[config.mk]
export PLATFORM = ihp-sg13g2
export DESIGN_NAME = core_sequencer
export DESIGN_NICKNAME = d
export VERILOG_FILES = /design/src/rtl/core_pkg.sv /design/src/rtl/seq_timer.sv /design/src/rtl/core_sequencer.sv
export SDC_FILE = /design/constraint.sdc
export NUM_CORES = 1
export LEC_CHECK = 0
export BUFFER_PORTS_ARGS = -buffer_cell sg13g2_buf_4
export CAP_MARGIN = 15
export CORE_ASPECT_RATIO = 1.4
export CORE_MARGIN = 20
export CORE_UTILIZATION = 30
export DETAILED_ROUTE_END_ITERATION = 10
export PLACE_DENSITY = 0.57
export RECOVER_POWER = 100
export SLEW_MARGIN = 20
export SYNTH_ARGS = -nofsm -noshare
export SYNTH_HDL_FRONTEND = slang
export SYNTH_SLANG_ARGS = --single-unit
[constraint.sdc]
create_clock -name clk -period 1.2 [get_ports clk]
set_input_delay 0.3 -clock clk [delete_from_list [all_inputs] [get_ports clk]]
set_output_delay 0.3 -clock clk [all_outputs]
set_load 0.1 [all_outputs]
[src/rtl/core_pkg.sv]
// rtl/core_pkg.sv - shared opcodes, state encoding and field widths for the core sequencer
package core_pkg;

    localparam int OP_W  = 7;
    localparam int REG_W = 5;

    localparam logic [OP_W-1:0] OP_R     = 7'b0110011;
    localparam logic [OP_W-1:0] OP_IMM   = 7'b0010011;
    localparam logic [OP_W-1:0] OP_LOAD  = 7'b0000011;
    localparam logic [OP_W-1:0] OP_STORE = 7'b0100011;

    localparam logic [2:0] ST_IDLE      = 3'd0;
    localparam logic [2:0] ST_FETCH     = 3'd1;
    localparam logic [2:0] ST_DECODE    = 3'd2;
    localparam logic [2:0] ST_EXECUTE   = 3'd3;
    localparam logic [2:0] ST_MEMORY    = 3'd4;
    localparam logic [2:0] ST_WRITEBACK = 3'd5;
    localparam logic [2:0] ST_HALT      = 3'd6;

    typedef enum logic [2:0] {
        IDLE      = ST_IDLE,
        FETCH     = ST_FETCH,
        DECODE    = ST_DECODE,
        EXECUTE   = ST_EXECUTE,
        MEMORY    = ST_MEMORY,
        WRITEBACK = ST_WRITEBACK,
        HALT      = ST_HALT
    } state_e;

    function automatic logic op_supported(input logic [OP_W-1:0] op);
        return (op == OP_R) || (op == OP_IMM) || (op == OP_LOAD) || (op == OP_STORE);
    endfunction

    function automatic logic op_is_mem(input logic [OP_W-1:0] op);
        return (op == OP_LOAD) || (op == OP_STORE);
    endfunction

endpackage

[src/rtl/seq_timer.sv]
// rtl/seq_timer.sv - loadable up-counter with clear and terminal flag for memory waits
module seq_timer #(
    parameter int MEM_TIMEOUT = 16,
    parameter int W           = 8
) (
    input  logic         clk,
    input  logic         reset,
    input  logic         clr,
    input  logic         load,
    input  logic [W-1:0] load_val,
    input  logic         inc,
    output logic         terminal
);

    localparam logic [W-1:0] TERM_VAL = MEM_TIMEOUT[W-1:0];
    localparam logic [W-1:0] ONE      = W'(1);

    logic [W-1:0] count_q;
    logic [W-1:0] count_d;

    assign terminal = (count_q == TERM_VAL);

    // Clear has priority over load; counting saturates at the terminal value
    always_comb begin
        count_d = count_q;
        if (clr) begin
            count_d = '0;
        end else if (load) begin
            count_d = load_val;
        end else if (inc && !terminal) begin
            count_d = count_q + ONE;
        end
    end

    // Counter register
    always_ff @(posedge clk or posedge reset) begin
        if (reset) begin
            count_q <= '0;
        end else begin
            count_q <= count_d;
        end
    end

endmodule

[src/rtl/core_sequencer.sv]
// rtl/core_sequencer.sv - multi-cycle fetch/decode/execute/memory/write-back sequencer
module core_sequencer
    import core_pkg::*;
#(
    parameter int MEM_TIMEOUT = 16,
    parameter int CNT_W       = 32
) (
    input  logic              clk,
    input  logic              reset,
    input  logic              run,
    input  logic              halt_req,
    input  logic              instr_valid,
    input  logic [6:0]        operation,
    input  logic              write,
    input  logic [4:0]        rw,
    input  logic              mem_ack,
    output logic              pc_en,
    output logic              ir_en,
    output logic              alu_en,
    output logic              mem_req,
    output logic              mem_we,
    output logic              reg_write,
    output logic              busy,
    output logic [2:0]        state,
    output logic              illegal_op,
    output logic              timeout_err,
    output logic [CNT_W-1:0]  instr_count
);

    localparam logic [CNT_W-1:0] CNT_ONE = CNT_W'(1);

    state_e             state_q, state_d;
    logic               illegal_q, illegal_d;
    logic               timeout_q, timeout_d;
    logic [CNT_W-1:0]   count_q, count_d;
    logic               tmr_clr, tmr_load, tmr_inc, tmr_term;
    state_e             retire_state;

    seq_timer #(
        .MEM_TIMEOUT (MEM_TIMEOUT),
        .W           (8)
    ) u_timer (
        .clk      (clk),
        .reset    (reset),
        .clr      (tmr_clr),
        .load     (tmr_load),
        .load_val (8'd1),
        .inc      (tmr_inc),
        .terminal (tmr_term)
    );

    assign state       = state_q;
    assign busy        = (state_q != IDLE) && (state_q != HALT);
    assign illegal_op  = illegal_q;
    assign timeout_err = timeout_q;
    assign instr_count = count_q;

    // Where an instruction goes once it has retired (or been skipped)
    always_comb begin
        retire_state = IDLE;
        if (halt_req) begin
            retire_state = HALT;
        end else if (run) begin
            retire_state = FETCH;
        end
    end

    // Next-state, strobe decode and timer control
    always_comb begin
        state_d   = state_q;
        illegal_d = illegal_q;
        timeout_d = timeout_q;
        count_d   = count_q;
        pc_en     = 1'b0;
        ir_en     = 1'b0;
        alu_en    = 1'b0;
        mem_req   = 1'b0;
        mem_we    = 1'b0;
        reg_write = 1'b0;
        tmr_load  = 1'b0;
        tmr_inc   = 1'b0;
        case (state_q)
            IDLE: begin
                if (run) begin
                    state_d = FETCH;
                end
            end
            FETCH: begin
                ir_en = instr_valid;
                if (instr_valid) begin
                    state_d = DECODE;
                end
            end
            DECODE: begin
                if (op_supported(operation)) begin
                    state_d = EXECUTE;
                end else begin
                    illegal_d = 1'b1;
                    pc_en     = 1'b1;
                    state_d   = retire_state;
                end
            end
            EXECUTE: begin
                alu_en = 1'b1;
                if (op_is_mem(operation)) begin
                    tmr_load = 1'b1;
                    state_d  = MEMORY;
                end else begin
                    state_d = WRITEBACK;
                end
            end
            MEMORY: begin
                mem_req = 1'b1;
                mem_we  = (operation == OP_STORE);
                tmr_inc = 1'b1;
                // An ack on the terminal cycle still completes normally
                if (mem_ack) begin
                    if (operation == OP_STORE) begin
                        pc_en   = 1'b1;
                        count_d = count_q + CNT_ONE;
                        state_d = retire_state;
                    end else begin
                        state_d = WRITEBACK;
                    end
                end else if (tmr_term) begin
                    timeout_d = 1'b1;
                    state_d   = HALT;
                end
            end
            WRITEBACK: begin
                reg_write = write && (rw != '0);
                pc_en     = 1'b1;
                count_d   = count_q + CNT_ONE;
                state_d   = retire_state;
            end
            HALT: begin
                state_d = HALT;
            end
            default: begin
                state_d = IDLE;
            end
        endcase
        tmr_clr = (state_q != MEMORY) && !tmr_load;
    end

    // Sequencer state, sticky error flags and retire counter
    always_ff @(posedge clk or posedge reset) begin
        if (reset) begin
            state_q   <= IDLE;
            illegal_q <= 1'b0;
            timeout_q <= 1'b0;
            count_q   <= '0;
        end else begin
            state_q   <= state_d;
            illegal_q <= illegal_d;
            timeout_q <= timeout_d;
            count_q   <= count_d;
        end
    end

endmodule

# Word-level counts from Yosys, hierarchy flattened
# Index checks and enable logic that the tools add are counted.
# word_totals
inputBits,19
output_inout_bits,44
regBits,45
# classes
add_sub_neg,2
n_eq_ne,18
bitwise,2
n_mux,27
reduce_logical,19
# op_table
cell,count
2-to-1 mux 32 bit,2
case mux 32 bit (2 select lines),1
"adder 32 x 1 -> 32 bit, second input constant",1
2-to-1 mux 8 bit,3
2-to-1 mux 3 bit,7
case mux 3 bit (7 select lines),1
"== test 7 x 6 -> 1 bit, second input constant",2
2-to-1 mux 1 bit,12
"== test 3 bit, second input constant",3
AND reduction 3 bit,3
"adder 8 x 1 -> 8 bit, second input constant",1
"== test 8 x 5 -> 1 bit, second input constant",1
"inequality test 2 bit, second input constant",4
"== test 7 x 2 -> 1 bit, second input constant",1
"== test 7 x 5 -> 1 bit, second input constant",1
"== test 3 x 2 -> 1 bit, second input constant",2
"inequality test 3 bit, second input constant",2
nonzero test 3 bit,2
nonzero test 5 bit,1
logical AND 1 bit,4
logical OR 1 bit,4
"== test 3 x 1 -> 1 bit, second input constant",1
logical NOT 3 bit,1
"inequality test 3 x 2 -> 1 bit, second input constant",1
5 further kinds,7

# Logic depth before layout (Yosys ltp)
# depth
ltp_word,7
ltp_mapped,7
ltp_nobuf,5

# Modules after synthesis
# From an unflattened synthesis, not the netlist that was laid out.
# unflattened
cells_unflattened,270
hier_area_um2,4572.2
# modules_own_cells
module,cells_each,n_inst,seq_area_each_um2,area_each_um2
core_sequencer,214,1,1812.6,3732.1
seq_timer,56,1,391.9,840.1

# Worst setup path before layout
# OpenSTA, ideal clock, no wires.
# synth_path
path_kind,flip-flop to output port
startpoint,"reg state_q[2], in the netlist state[2]"
endpoint,out mem_we
t_arrival_ns,1.600
t_required_ns,0.900
path_stages_with_launch,5
slack_ns,-0.700
path_cell_list,dfrbpq_1 > nor2b_1 > nand2_1 > buf_1 > nor2_1
# synth_between
elab_chain_len,2
# synth_lines
item,line_no,rtl
from (decl),core_sequencer.sv:32,"state_e state_q, state_d;"
from (signal assigned),core_sequencer.sv:154,state_q <= state_d;
== test 3 bit,core_sequencer.sv:82,case (state_q)
2-to-1 mux 1 bit,core_sequencer.sv:82,
to (decl),core_sequencer.sv:21,"output logic mem_we,"
# Every way passes these cells.

# Final worst setup path
# layout_path
startpoint,in operation[2]
endpoint,out pc_en
# layout_between
elab_chain_len,6
elab_cells_between_ends,11
# layout_lines
item,line_no,rtl
from (decl),core_sequencer.sv:13,"input logic [6:0] operation,"
== test 7 x 6 -> 1 bit or == test 7 x 5 -> 1 bit (tied branches),core_pkg.sv:31,return (op == OP_R) || (op == OP_IMM) || (op == OP_LOAD) || (op == OP_STORE);
logical OR 1 bit (3 in a row),core_pkg.sv:31,
2-to-1 mux 1 bit,core_sequencer.sv:95,if (op_supported(operation)) begin
case mux 1 bit (3 select lines) *,core_sequencer.sv:82,
to (decl),core_sequencer.sv:17,"output logic pc_en,"
# Mark *: on every way between the ends. The rest lies on a longest branch, timed or not.

==> results.yml <==
route:
  vias: 2199
  post_drt_via_cell_ratio: 5.44
  ant_nets: 0
  drt_wl_total_mm: 9.59
  post_drt_wl_per_cell_um: 23.7
  dr.pass1.iters: 4
  drc_errors: 0
  drtIter0Drc: 123
floorplan:
  tap_cells: 0
  die_h_um: 180
  rows: 36
  die_x_um: 140
  ios: 63
  start_util: 0.309
  die_area_mm2: 0.0252
  core_mm2: 0.0136
timing:
  timing.hold.ws_ns: 0.272
  relSlewSlack: 0.910
  fin_crit_sh: 1.12
  drv_fanout: 0
  period_needed_ns: 1.35
  drv_slew: 0
  final-setup-viol-count: 10
  fmax_ghz: 0.741
  fin_ws_ns: -0.149
  max_slew.worst_pin.slew_ns: 0.226
  finalHoldViolations: 0
  fin_worst_skew_ns: 0.00516
  rsz0062_at_grt: "yes"
critical_path:
  slowest_stage: "nor3_2"
  r2r_end: "illegal_op"
  reg2regPathDepth: 12
  path_class: "input port to primary output"
  cp-endpoint: "pc_en"
  r2r_start: "state[0]"
  cp-start-kind: "input port"
  critPathArrivalTime_ns: 1.05
  cp.required_ns: 0.90
  reg2reg_slack_ns: -0.07
  crit_chain: "buf_8 > nand2b_1 > buf_2 > nor3_2 > or4_1 > nand2b_1 > buf_8"
  cp_max_fo: 2
  crit_start: "operation[2]"
  end_kind: "primary output"
  slowest_delay_ns: 0.14
clocking:
  clockBufferDepth: 2
  clk_pin_slew_ns: 0.04
  cts.sink_count: 45
  ctsHoldBuffers: 0
  cts_root_buf: "buf_4"
  numCtsBuffers: 9
  h-tree-depth: 3
  cts_tree: "done"
  insertion_delay_ns: 0.23
global_routing:
  grt.total_usage: 0.0520
  antenna_found_initial: 0
  grt_pass1_wl_mm: 14.8
  grt_max_degree: 9
  grt_pass1_vias: 2250
  grt_remaining_overflow: 0
synthesis:
  synth.most_common_cell: "dfrbpq_1"
  seq_area_frac_synth: 0.524
  synth_top_area_share: 0.524
  yosys-top-cells-count: "45 x dfrbpq_1, 30 x xnor2_1, 22 x nor2_1"
  synth_warnings: 1
  synth_flop_cell: "dfrbpq_1"
  synth_cell_types: 27
  syn_inst: 238
  syn_area_per_cell_um2: 17.7
  syn_nets: 257
  synth_top_area_cell: "dfrbpq_1"
  syn-cell-area_mm2: 0.00420
  synthTopCellsByArea: "dfrbpq_1 52%, xnor2_1 10%, nor2_1 3.8%, nand4_1 3.6%, nand3_1 3.5%"
  ys_ff_latch: 45
cells_and_area:
  seq_area_mm2: 0.00224
  area_growth_pct: 51.5
  nets: 418
  nFillCells: 834
  antenna_cells: 0
  drive_gt1_frac: 0.332
  multi_input_area_mm2: 0.00194
  instances_no_fill: 404
worst_hold_path:
  hold_path_class: "input port to register"
  hold_path_depth: 3
place:
  port_buffers: 62
  dp_cells: 356
  dp_slack_ns: -0.177
  globalplace.congestion: 0.549
  hpwl_mm: 7.29
status:
  status: "complete, but fails checks"
  failed_checks: "negative setup slack"
pwr:
  cellLeakagePower_nw: 495
  cellPowerDensity_mw_per_mm2: 820
  ir_drop_v: 0.0103
flow_run:
  maxCapViolations: 0
-- flip-flops by register name (all words and copies together), names as in the netlist --
name and flops:
illegal_op 1, instr_count 32, state 3, timeout_err 1
u_timer.count_q 8
-- where the power goes --
group / internal, mW / switching (mW)
combinational: 0.921 / 1.31
sequential: 2.25 / 0.0811
clock: 0.321 / 0.337
total: 3.49 / 1.73
-- worst max-delay path, delay by kind of cell --
family	cells	cell delay, ns
buffers and inverters	3	0.27
AND/OR/NAND/NOR	4	0.47
-- cells in the final DEF, fill, tap and decap left out, types with 2 or more instances in the layout --
| cell | instances |
|---|---|
| nand2_2 | 6 |
| inv_4 | 2 |
| buf_8 | 11 |
| a21oi_1 | 2 |
| a21oi_2 | 3 |
| dfrbpq_2 | 22 |
| and2_1 | 8 |
| nor3_1 | 3 |
| nor2b_2 | 2 |
| buf_4 | 47 |
| nor2_2 | 3 |
| and4_1 | 6 |
| o21ai_1 | 7 |
| xor2_1 | 9 |
| dfrbpq_1 | 23 |
| inv_1 | 10 |
| nor2_1 | 19 |
| a221oi_1 | 3 |
| buf_1 | 80 |
| or2_1 | 2 |
| buf_2 | 25 |
| nor4_1 | 2 |
| xnor2_1 | 30 |
| and3_1 | 5 |
| nand3_1 | 16 |
| nand4_1 | 14 |
| nand2_1 | 12 |
| nand2b_1 | 8 |
| buf_16 | 7 |
| a21o_1 | 2 |
| or4_1 | 4 |
| nand3b_1 | 2 |
-- worst min path at each step --
| stage | startpoint | endpoint |
|---|---|---|
| after floorplan | u_timer.count_q[1] | u_timer.count_q[1] |
| after global placement | instr_count[31] | instr_count[31] |
| after detailed placement | instr_count[31] | instr_count[31] |
| after CTS | halt_req | state[1] |
| after global routing | halt_req | state[1] |
| final | halt_req | state[1] |
-- repair_timing --
| action | in CTS | in global routing |
|---|---|---|
| gates cloned | 0 | 0 |
| setup endpoints to repair | 18 | 29 |
| pin swaps | 9 | 20 |
| setup buffers | 18 | 17 |
| gates resized for setup | 25 | 23 |
-- stage by stage --
step	power, mW	TNS (ns)	instance area, um^2	util
after floorplan	3.57	-3.12	4340	-
after global placement	4.10	-3.49	5660	0.416
after detailed placement	4.11	-4.15	5660	0.416
after CTS	5.09	-0.296	6190	0.456
after global routing	5.42	-1.55	6370	0.469
final	5.22	-0.548	6370	0.469
-- per-layer routing --
layer / GRT usage / vias up / wire, um
Metal1: - / 1193 / -
Metal2: 0.140 / 965 / 5480
Metal3: 0.0755 / 39 / 3870
Metal4: 0 / 2 / 225
Metal5: 0 / - / 14
-- cell type report --
type,count,area share
Clock inverter,3,0.00256
Multi-Input combinational cell,174,0.305
Clock buffer,13,0.0251
Inverter,11,0.0134
Sequential cell,45,0.352
Timing Repair Buffer,158,0.302
-- logic make-up (layout without fill, tap and decap cells) --
logic type             count (synthesis)  count (layout)  synth area share
flip-flops                            45              45             0.524
AND/OR/NAND/NOR                      117             117             0.267
AO/OA/AOI/OAI                         18              18            0.0462
XOR/XNOR                              39              39             0.135
buffers and inverters                 19             185            0.0281
No activity file was read; power rests on OpenSTA's default activity.
